`config.mk`:
```
export PLATFORM = asap7
export DESIGN_NAME = fpu_seq
export DESIGN_NICKNAME = d
export VERILOG_FILES = /design/src/rtl/fpu_seq.sv
export SDC_FILE = /design/constraint.sdc
export NUM_CORES = 1
export LEC_CHECK = 0
export BUFFER_PORTS_ARGS = -buffer_cell BUFx2_ASAP7_75t_R
export CORE_MARGIN = 1.5
export CORE_UTILIZATION = 46
export CORNER = TC
export CTS_CLUSTER_DIAMETER = 25
export CTS_CLUSTER_SIZE = 25
export DETAILED_ROUTE_END_ITERATION = 12
export PLACE_DENSITY = 0.78
export RECOVER_POWER = 50
export SLEW_MARGIN = 0
export SYNTH_ARGS = -nofsm -noshare
export SYNTH_HDL_FRONTEND = slang
export SYNTH_SLANG_ARGS = --single-unit
```
`constraint.sdc`:
```
# times in ps, capacitances in fF
create_clock -name clk -period 273 [get_ports clk]
set_clock_uncertainty 10 [all_clocks]
set_input_delay 40.95 -clock clk [delete_from_list [all_inputs] [get_ports clk]]
set_output_delay 40.95 -clock clk [all_outputs]
set_load 5 [all_outputs]
```
`src/rtl/fpu_seq.sv`:
```
// fpu_seq: single-issue sequencer that feeds one operation at a time to an external FPU
//
// Optional feature: define FPU_SEQ_ILLEGAL_FLAG_EN to add output out_illegal.
//
// Ports:
//   clk, rst                  clock, asynchronous active-high reset
//   in_valid/in_ready         operation handshake (in_a, in_b, in_op, in_tag)
//   fpu_a, fpu_b, fpu_opcode  registered operands/opcode presented to the FPU
//   fpu_result                result returned by the FPU
//   out_valid/out_ready       result handshake (out_result, out_tag)
//   out_illegal               captured opcode was illegal (FPU_SEQ_ILLEGAL_FLAG_EN only)
module fpu_seq #(
    parameter int WIDTH   = 24,
    parameter int TAG_W   = 4,
    parameter int MUL_LAT = 2
) (
    input  logic             clk,
    input  logic             rst,
    input  logic             in_valid,
    output logic             in_ready,
    input  logic [WIDTH-1:0] in_a,
    input  logic [WIDTH-1:0] in_b,
    input  logic [3:0]       in_op,
    input  logic [TAG_W-1:0] in_tag,
    output logic [WIDTH-1:0] fpu_a,
    output logic [WIDTH-1:0] fpu_b,
    output logic [3:0]       fpu_opcode,
    input  logic [WIDTH-1:0] fpu_result,
    output logic             out_valid,
    input  logic             out_ready,
    output logic [WIDTH-1:0] out_result,
    output logic [TAG_W-1:0] out_tag
`ifdef FPU_SEQ_ILLEGAL_FLAG_EN
    ,
    output logic             out_illegal
`endif
);
    typedef enum logic [1:0] {IDLE, EXEC, DONE} state_t;

    localparam logic [3:0] OP_MUL = 4'b0011;

    state_t            state, state_n;
    logic [2:0]        cnt;
    logic              issue;
    logic [TAG_W-1:0]  tag_q;
    logic              accept, capture, legal, ill_q;

    // The first EXEC cycle is the FPU issue cycle (operands just registered),
    // so the result can be captured no earlier than the second EXEC cycle.
    assign in_ready  = (state == IDLE) || (state == DONE && out_ready);
    assign accept    = in_valid && in_ready;
    assign capture   = (state == EXEC) && !issue && (cnt == 3'd0);
    assign legal     = (fpu_opcode <= 4'd6) || (fpu_opcode >= 4'd8 && fpu_opcode <= 4'd10);
    assign out_valid = (state == DONE);

    always_comb begin
        state_n = state;
        case (state)
            IDLE:    state_n = accept ? EXEC : IDLE;
            EXEC:    state_n = capture ? DONE : EXEC;
            DONE:    state_n = accept ? EXEC : (out_ready ? IDLE : DONE);
            default: state_n = IDLE;
        endcase
    end

    always_ff @(posedge clk or posedge rst) begin
        if (rst) begin
            state      <= IDLE;
            cnt        <= 3'd0;
            issue      <= 1'b0;
            fpu_a      <= '0;
            fpu_b      <= '0;
            fpu_opcode <= '0;
            tag_q      <= '0;
            out_result <= '0;
            out_tag    <= '0;
            ill_q      <= 1'b0;
        end else begin
            state <= state_n;
            if (accept) begin
                fpu_a      <= in_a;
                fpu_b      <= in_b;
                fpu_opcode <= in_op;
                tag_q      <= in_tag;
                issue      <= 1'b1;
                cnt        <= (in_op == OP_MUL) ? 3'(MUL_LAT) : 3'd0;
            end else if (state == EXEC) begin
                issue <= 1'b0;
                if (!issue && cnt != 3'd0)
                    cnt <= cnt - 3'd1;
            end
            // Illegal opcodes never expose whatever the FPU drove.
            if (capture) begin
                out_result <= legal ? fpu_result : '0;
                out_tag    <= tag_q;
                ill_q      <= !legal;
            end
        end
    end

`ifdef FPU_SEQ_ILLEGAL_FLAG_EN
    assign out_illegal = out_valid && ill_q;
`else
    logic unused_ill;
    assign unused_ill = ill_q;
`endif

endmodule

```
==> results of run 1 <==
worst max-delay path by stage:
stage                                  start                         end  slack [ps]  cells after the start
after floorplan           cnt[0]$_DFFE_PP0P_   out_result[1]$_DFFE_PP0P_          25                      5
after global placement    state[0]$_DFF_PP0_  out_result[16]$_DFFE_PP0P_          31                      5
after detailed placement  state[0]$_DFF_PP0_  out_result[15]$_DFFE_PP0P_          24                      5
after CTS                 state[1]$_DFF_PP0_                   out_valid           1                      4
after global routing      state[1]$_DFF_PP0_        fpu_a[0]$_DFFE_PP0P_         -11                      5
final                     state[0]$_DFF_PP0_        fpu_a[0]$_DFFE_PP0P_         -12                      5
area by class of cell:
class                      instances  area, µm²  area share (%)
sequential                        90       34.1            40.4
clock inverter                     1     0.0729          0.0864
timing repair buffer             262       19.6            23.3
multi-input combinational        195       18.7            22.2
clock buffer                      15       1.69            2.00
tie                               90       3.94            4.66
tap                               82       2.39            2.83
inverter                          87       3.82            4.53
layout by cell type, fill, tap and decap left out:
cell,instances
AND2x2,2
DFFASRHQNx1,90
NOR2x1,2
AND5x1,2
MAJx2,1
AND2x4,1
NAND2x1,13
BUFx4f,1
OA22x2,1
BUFx10,2
AOI21x1,1
AO21x2,21
AO21x1,4
OR2x2,52
BUFx2,254
OAI21x1,2
BUFx6f,4
BUFx4,9
AO32x1,1
AND4x1,1
AND4x2,1
INVx1,86
NAND2x2,1
BUFx8,2
TIEHIx1,90
INVx3,1
BUFx3,5
OA21x2,62
INVx2,1
AND3x1,26
OR5x1,1
worst max-delay path: cells and delay by family, from the launching register on:
kind | cells | cell delay [ps]
flops | 1 | 76
buf+inv | 1 | 27
simple gates | 2 | 57
compound gates | 2 | 57
flip-flops by register name, summed over array words and instances, names as in the netlist:
register,cells
cnt,3
out_tag,4
fpu_a,24
fpu_opcode,4
tag_q,4
fpu_b,24
out_result,24
issue,1
state,2
cell families after synthesis:
family                   share of synthesized area [%]
adder cells (fa/ha/maj)                          0.221
flip-flops                                        57.4
AND/OR/NAND/NOR                                   15.4
other                                           0.0736
buffers and inverters                             11.0
AO/OA/AOI/OAI                                     15.9
stage by stage:
step	total power [mW]	instances	util (%)	worst slack [ps]	hold WS (ps)
2_1_floorplan	1.56	483	-	25.1	41.6
3_3_place_gp	1.77	720	60.9	30.9	44.8
3_5_place_dp	1.78	720	60.9	23.5	44.4
4_1_cts	2.03	777	64.7	1.31	0.0680
5_1_grt	2.10	822	67.2	-11.0	0.399
6_report	2.03	822	67.2	-12.0	3.53
timing repair:
item                                   in CTS  in global routing
hold buffers                               40                 45
setup buffers                               1                  0
resized for setup                           0                  5
endpoints found under the hold margin      53                 45
pin swaps                                   0                  1
setup endpoints to repair                   1                 38
metal layers:
| layer | share of wire [%] | vias to the layer above |
|---|---|---|
| M1 | - | 1803 |
| M7 | 0 | - |
| M5 | 7.0 | 0 |
| M3 | 50 | 303 |
| M4 | 9.5 | 106 |
| M2 | 34 | 2514 |
| M6 | 0 | 0 |
Yosys cell counts:
master / number
MAJx2: 1
AOI21x1: 1
OA22x2: 1
AND5x1: 2
NAND2x2: 1
OAI21x1: 2
AND2x4: 1
OR2x2: 52
DFFASRHQNx1: 90
AO21x1: 4
INVx1: 87
AO21x2: 21
OA21x2: 62
AND3x1: 26
OR5x1: 1
BUFx3: 1
BUFx12f: 1
AND4x2: 1
NAND2x1: 13
AO32x1: 1
AND2x2: 2
AND4x1: 1
TIEHIx1: 1
NOR2x1: 2
BUFx2: 5
BUFx6f: 14
where the power goes:
group	internal (mW)	switching (mW)
logic	0.462	0.649
clock network	0.111	0.121
registers	0.623	0.0631
total	1.20	0.833
==> results.yml, run 1 <==
sta:
  max_freq_mhz: 3510
  tightest_slew_ps: 193
  fin_crit_sh_pct: 104
  drv_slew: 0
  setup_ws_ps: -12.0
  period_minus_slack_ps: 285
  fin_setup_tns_ps: -157
  setup_viol: 31
  max_slew_margin_pct: 39.7
  hold_viol_final: 0
min_path:
  hold_start: "in_a[0]"
  min_to: "fpu_a[0]$_DFFE_PP0P_"
  hold_depth: 3
  hp-class: "input port to register"
place:
  gp_congestion: 0.550
  portBuffers: 165
  dpl_cell_area_um2: 76.4
  dp_hpwl_mm: 1.03
setup_path:
  r2r_slack_ps: -12
  worstPathArrival_ps: 321
  path_class: "register to register"
  slowest_delay_ps: 76
  r2r-start: "state[0]$_DFF_PP0_"
  crit_chain: "OA21x2 > NAND2x2 > BUFx10 > OR2x2 > OA21x2"
  crit_top_cell: "OA21x2"
  worstRegToRegCells: 5
  slowest_stage: "DFFASRHQNx1"
  required_ps: 309
  crit_fanout: 60
  cp-end-kind: "register"
  r2r-end: "fpu_a[0]$_DFFE_PP0P_"
  cp-start-kind: "register"
power:
  vdd_drop_max_uv: 8540
  p_per_area_nw_per_um2: 24000
  leakagePower_nw: 61.7
route:
  m4_length_um: 133
  wl_per_cell_um: 1.71
  routedLengthm2_um: 475
  first_iter_violations: 95
  wl_m3_um: 697
  ant_nets: 0
  vias_per_cell: 5.75
  dr.pass1.iters: 4
  drc: 0
  via_count: 4726
  routed_wl_mm: 1.41
global_route:
  grt_start_max_net_pins: 61
  m2_usage_pct: 16.7
  grtUsageTotal_pct: 8.12
  gr-usage-m4_pct: 2.86
  grt_pass1_wl_mm: 2.19
  overflow: 0
  grt_pass1_vias: 4440
  grtUsagem3_pct: 16.0
  grt-busiest-layer: "M2"
logic_synthesis:
  synth_seq_cells: 90
  synth_cell_types: 26
  netlist_area_um2: 59.5
  synthTopCellsByArea: "DFFASRHQNx1 57%, OA21x2 11%, OR2x2 7.7%"
  seq_area_frac_synth_pct: 57.4
  synth_top_cell_by_area: "DFFASRHQNx1"
  yosys_warnings: 1
  yosysTopAreaCellShare_pct: 57.4
  synthCells: 394
  syn_avg_cell_area_um2: 0.151
clock_tree:
  cts_buffers: 9
  clock_tree.root_cell: "BUFx4"
  htreeDepth: 3
  cts.sinks: 90
  clock_tree.buffer_depth: 2
  cts_tree: "done"
  clkTransAtPathRegs_ps: 25
  clkLatencyLatePin_ps: 63
layout:
  area_growth_pct: 42.0
  n_fill_cell: 613
  nets: 819
  final_area_um2: 84.4
  insertedDiodeCount: 0
  drive_above_1_share_pct: 56.9
floorplanning:
  start_util_pct: 47.4
  die-width_um: 14.4
  dieArea_um2: 206
  io_pins: 166
  die_h_um: 14.4
  fp.coreArea_um2: 126
  rows: 41
run_status:
  outcome: "finished, violations left"
  violations: "setup timing"
run:
  maxCapViolCount: 0
(Power assumes the default switching activity.)
==> inputs of run 2 (changes only) <==
--- a/config.mk
+++ b/config.mk
@@ -6,7 +6,8 @@
 export NUM_CORES = 1
 export LEC_CHECK = 0
 export BUFFER_PORTS_ARGS = -buffer_cell BUFx2_ASAP7_75t_R
-export CORE_MARGIN = 1.5
+export CAP_MARGIN = 20
+export CORE_MARGIN = 1
 export CORE_UTILIZATION = 46
 export CORNER = TC
 export CTS_CLUSTER_DIAMETER = 25
==> results.yml, run 2 (synthesized netlist as in run 1, its figures left out) <==
run_status:
  outcome: "completed"
layout:
  insertedDiodeCount: 0
  final_common_cell: "BUFx2"
  reg.largest.list: "fpu_a: 24 flops, fpu_b: 24 flops, out_result: 24 flops"
  final_area_um2: 84.4
  drive_above_1_share_pct: 57.0
  layout_common_cells: "256 x BUFx2, 90 x DFFASRHQNx1, 90 x TIEHIx1"
  fin_cells: 827
  area_growth_pct: 42.0
  nets: 824
sta:
  hold_viol_final: 0
  setup_viol: 0
  period_minus_slack_ps: 263
  tightest_slew_ps: 224
  max_freq_mhz: 3800
  drv_slew: 0
  whs_ps: 13.0
  fin_crit_sh_pct: 96.4
  max_slew_margin_pct: 29.8
setup_path:
  crit_chain: "INVx1 > AND4x2 > BUFx6f > AND3x1 > AO21x2"
  critPathBufInv: 2
  crit_fanout: 33
  slowest_delay_ps: 76
  cp-end-kind: "register"
  cp-start-kind: "register"
  worstRegToRegCells: 5
  slowest_stage: "DFFASRHQNx1"
  r2r-end: "out_result[16]$_DFFE_PP0P_"
  crit_family: "flip-flops"
  worstPathArrival_ps: 299
  path_class: "register to register"
  r2r-start: "state[0]$_DFF_PP0_"
  r2r_slack_ps: 10
  required_ps: 309
route:
  via_count: 4845
  first_iter_violations: 66
  dr.pass1.iters: 3
  wl_per_cell_um: 1.67
  vias_per_cell: 5.86
  drc: 0
  routed_wl_mm: 1.38
  ant_nets: 0
global_route:
  overflow: 0
  grt_pass1_wl_mm: 2.13
  grt_start_max_net_pins: 61
  grtUsageTotal_pct: 9.22
  grt_pass1_vias: 4549
floorplanning:
  rows: 41
  fp.coreArea_um2: 126
  start_util_pct: 47.4
  io_pins: 166
  die-width_um: 13.4
  die_h_um: 13.4
  dieArea_um2: 179
place:
  dpl_cell_area_um2: 76.4
  portBuffers: 165
  dp.cells: 720
  gp_congestion: 0.565
  dp_hpwl_um: 957
clock_tree:
  clkLatencyLatePin_ps: 63
  cts_tree: "done"
  clock_tree.buffer_depth: 2
  clkTransAtPathRegs_ps: 26
  clock_tree.root_cell: "BUFx4"
  cts.sinks: 90
  htreeDepth: 3
  cts_buffers: 9
min_path:
  hp-class: "input port to register"
  min_to: "out_result[22]$_DFFE_PP0P_"
  hold_depth: 4
  hold_start: "fpu_result[22]"
power:
  p_per_area_nw_per_um2: 23800
  leakagePower_nw: 61.5
  vdd_drop_max_uv: 7600
  power_mw: 2.01
run:
  maxCapViolCount: 0
-- run 2: tightest hold or removal path: stages --
cell    delay, ps
BUFx2          15
BUFx2          17
AND3x1         14
AO21x1         17
-- run 2: power by group --
group	internal (mW)	switching, mW
Combinational	0.462	0.650
Sequential	0.623	0.0622
Clock	0.0881	0.126
-- run 2: timing repair --
action | in CTS | in global routing
endpoints found under the setup margin | 0 | 1
setup buffers | 0 | 3
gates resized for setup | 0 | 1
endpoints found under the hold margin | 75 | 37
hold buffers | 52 | 36
-- run 2: area by class of cell --
| class | count | area, µm² |
|---|---|---|
| Fill cell | 631 | 41.1 |
| Sequential cell | 90 | 34.1 |
| Timing Repair Buffer | 267 | 19.9 |
| Multi-Input combinational cell | 195 | 18.7 |
| Tie cell | 90 | 3.94 |
| Inverter | 87 | 3.81 |
| Tap cell | 82 | 2.39 |
| Clock buffer | 12 | 1.27 |
| Clock inverter | 4 | 0.306 |
-- run 2: metrics by stage --
step,utilization [%],setup slack [ps],TNS (ps)
floorplan,-,25.1,0
global placement,60.9,29.7,0
detailed placement,60.9,24.5,0
CTS,65.1,0.0170,0
global route,67.3,-1.01,-1.01
finish,67.3,9.87,0
-- run 2: routing by layer --
metal | up-vias | global-route usage, % | wire (µm)
M2 | 2556 | 18.5 | 449
M1 | 1813 | - | -
M3 | 363 | 18.8 | 696
M7 | - | 0 | 0
M5 | 0 | 5.71 | 103
M4 | 113 | 2.56 | 128
M6 | 0 | 0 | 0
-- run 2: worst max-delay path by stage --
stage / slack [ps] / cells past startpoint / start / endpoint
after floorplan: 25 / 5 / cnt[0]$_DFFE_PP0P_ / out_result[1]$_DFFE_PP0P_
after global placement: 30 / 5 / state[0]$_DFF_PP0_ / out_result[20]$_DFFE_PP0P_
after detailed placement: 24 / 5 / state[0]$_DFF_PP0_ / out_result[16]$_DFFE_PP0P_
after CTS: 0.02 / 4 / state[1]$_DFF_PP0_ / out_valid
after global routing: -1 / 4 / state[1]$_DFF_PP0_ / out_valid
final: 10 / 5 / state[0]$_DFF_PP0_ / out_result[16]$_DFFE_PP0P_
==> inputs of run 3 (changes only) <==
--- a/config.mk
+++ b/config.mk
@@ -13,7 +13,7 @@
 export CTS_CLUSTER_DIAMETER = 25
 export CTS_CLUSTER_SIZE = 25
 export DETAILED_ROUTE_END_ITERATION = 12
-export PLACE_DENSITY = 0.78
+export PLACE_DENSITY = 0.88
 export RECOVER_POWER = 50
 export SLEW_MARGIN = 0
 export SYNTH_ARGS = -nofsm -noshare
==> results.yml, run 3 (synthesized netlist as in run 1, its figures left out) <==
route:
  dr.pass1.iters: 4
  ant_nets: 0
  routed_wl_mm: 1.43
  drc: 0
  via_count: 4851
  vias_per_cell: 5.86
  first_iter_violations: 102
  wl_per_cell_um: 1.72
layout:
  layout_common_cells: "258 x BUFx2, 90 x DFFASRHQNx1, 90 x TIEHIx1"
  fin_cells: 828
  utilization_pct: 67.5
  area_growth_pct: 42.6
  reg.largest.list: "fpu_a: 24 flops, fpu_b: 24 flops, out_result: 24 flops"
  nets: 825
  n_fill_cell: 574
  insertedDiodeCount: 0
  drive_above_1_share_pct: 57.1
  final_common_cell: "BUFx2"
  final_area_um2: 84.8
setup_path:
  r2r-end: "out_result[11]$_DFFE_PP0P_"
  path_class: "register to register"
  worstPathArrival_ps: 298
  worstRegToRegCells: 6
  r2r-start: "state[1]$_DFF_PP0_"
  required_ps: 309
  cp-end-kind: "register"
  crit_fanout: 24
  r2r_slack_ps: 11
  cp-start-kind: "register"
sta:
  drv_slew: 0
  rsz0062_at_grt: "no"
  max_slew_margin_pct: 6.69
  tightest_slew_ps: 299
  setup_viol: 0
  whs_ps: 13.2
  fin_setup_tns_ps: 0
  fin_crit_sh_pct: 95.8
  period_minus_slack_ps: 262
  max_freq_mhz: 3820
  setup_ws_ps: 11.4
  hold_viol_final: 0
floorplanning:
  die_h_um: 13.4
  io_pins: 166
  die-width_um: 13.4
  fp.coreArea_um2: 126
  start_util_pct: 47.4
  rows: 41
  dieArea_um2: 179
min_path:
  min_to: "out_result[0]$_DFFE_PP0P_"
  hold_start: "fpu_result[0]"
  hp-class: "input port to register"
  hold_depth: 4
run:
  maxCapViolCount: 0
place:
  dp.cells: 723
  dpl_cell_area_um2: 76.6
  dp_hpwl_um: 991
  pre_cts_slack_ps: 21.8
  gp_congestion: 0.547
  portBuffers: 165
global_route:
  grt-busiest-layer: "M3"
  grt_start_max_net_pins: 36
  overflow: 0
  grtUsageTotal_pct: 9.46
  grt_pass1_wl_mm: 2.16
  grtUsagem3_pct: 19.3
  m2_usage_pct: 18.2
  grt_pass1_vias: 4629
  gr-usage-m4_pct: 2.90
power:
  power_mw: 2.04
  vdd_drop_max_uv: 7080
  p_per_area_nw_per_um2: 24100
  leakagePower_nw: 61.9
clock_tree:
  cts.sinks: 90
  clock_tree.buffer_depth: 2
  htreeDepth: 3
  cts_buffers: 9
  clkLatencyLatePin_ps: 64
  clkTransAtPathRegs_ps: 26
  clock_tree.root_cell: "BUFx4"
  cts_tree: "done"
run_status:
  outcome: "completed"
[run 3: cell count changes in the layout (fill, tap and decap cells not counted)]
cell,delta
INVx4,-1
BUFx6f,+2
BUFx2,+2
INVx3,-2
BUFx3,-2
BUFx10,-2
BUFx8,+4
[run 3: area by class of cell]
class                   count  area, µm²  area share (%)
tie cells                  90       3.94            4.64
clock inverters             1     0.0729          0.0860
clock buffers              15       1.76            2.08
repair buffers            268       19.9            23.5
flip-flops and latches     90       34.1            40.2
inverters                  87       3.81            4.49
well taps                  82       2.39            2.82
multi-input cells         195       18.7            22.1
[run 3: where the power goes]
part           total, mW  internal (mW)  switching (mW)
clock              0.238          0.117           0.122
sequential         0.688          0.623          0.0645
combinational       1.11          0.461           0.653
[run 3: how the worst max path moves through the flow]
stage / start / end / slack [ps] / cells after the start
2_1_floorplan: cnt[0]$_DFFE_PP0P_ / out_result[1]$_DFFE_PP0P_ / 25 / 5
3_3_place_gp: state[0]$_DFF_PP0_ / out_result[22]$_DFFE_PP0P_ / 29 / 5
3_5_place_dp: state[0]$_DFF_PP0_ / out_result[22]$_DFFE_PP0P_ / 22 / 5
4_1_cts: state[1]$_DFF_PP0_ / out_valid / 0.2 / 4
5_1_grt: state[1]$_DFF_PP0_ / out_result[11]$_DFFE_PP0P_ / 2 / 6
6_report: state[1]$_DFF_PP0_ / out_result[11]$_DFFE_PP0P_ / 11 / 6
[run 3: layer usage]
| layer | wire, µm | vias to the layer above |
|---|---|---|
| M4 | 131 | 117 |
| M3 | 720 | 375 |
| M6 | 0 | 0 |
| M5 | 133 | 0 |
| M1 | - | 1815 |
| M2 | 440 | 2544 |
| M7 | 0 | - |
[run 3: timing repair]
item / 4_1_cts / 5_1_grt
setup endpoints to repair: 0 / 1
gates resized for setup: 0 / 1
endpoints found under the hold margin: 85 / 32
setup buffers: 0 / 2
hold buffers: 55 / 32
[run 3: critical path, cell delays in order, from the launching register on]
cell         delay (ps)
DFFASRHQNx1          64
BUFx3                26
BUFx2                23
AND3x1               23
NAND2x1              18
BUFx3                40
AO21x2               33
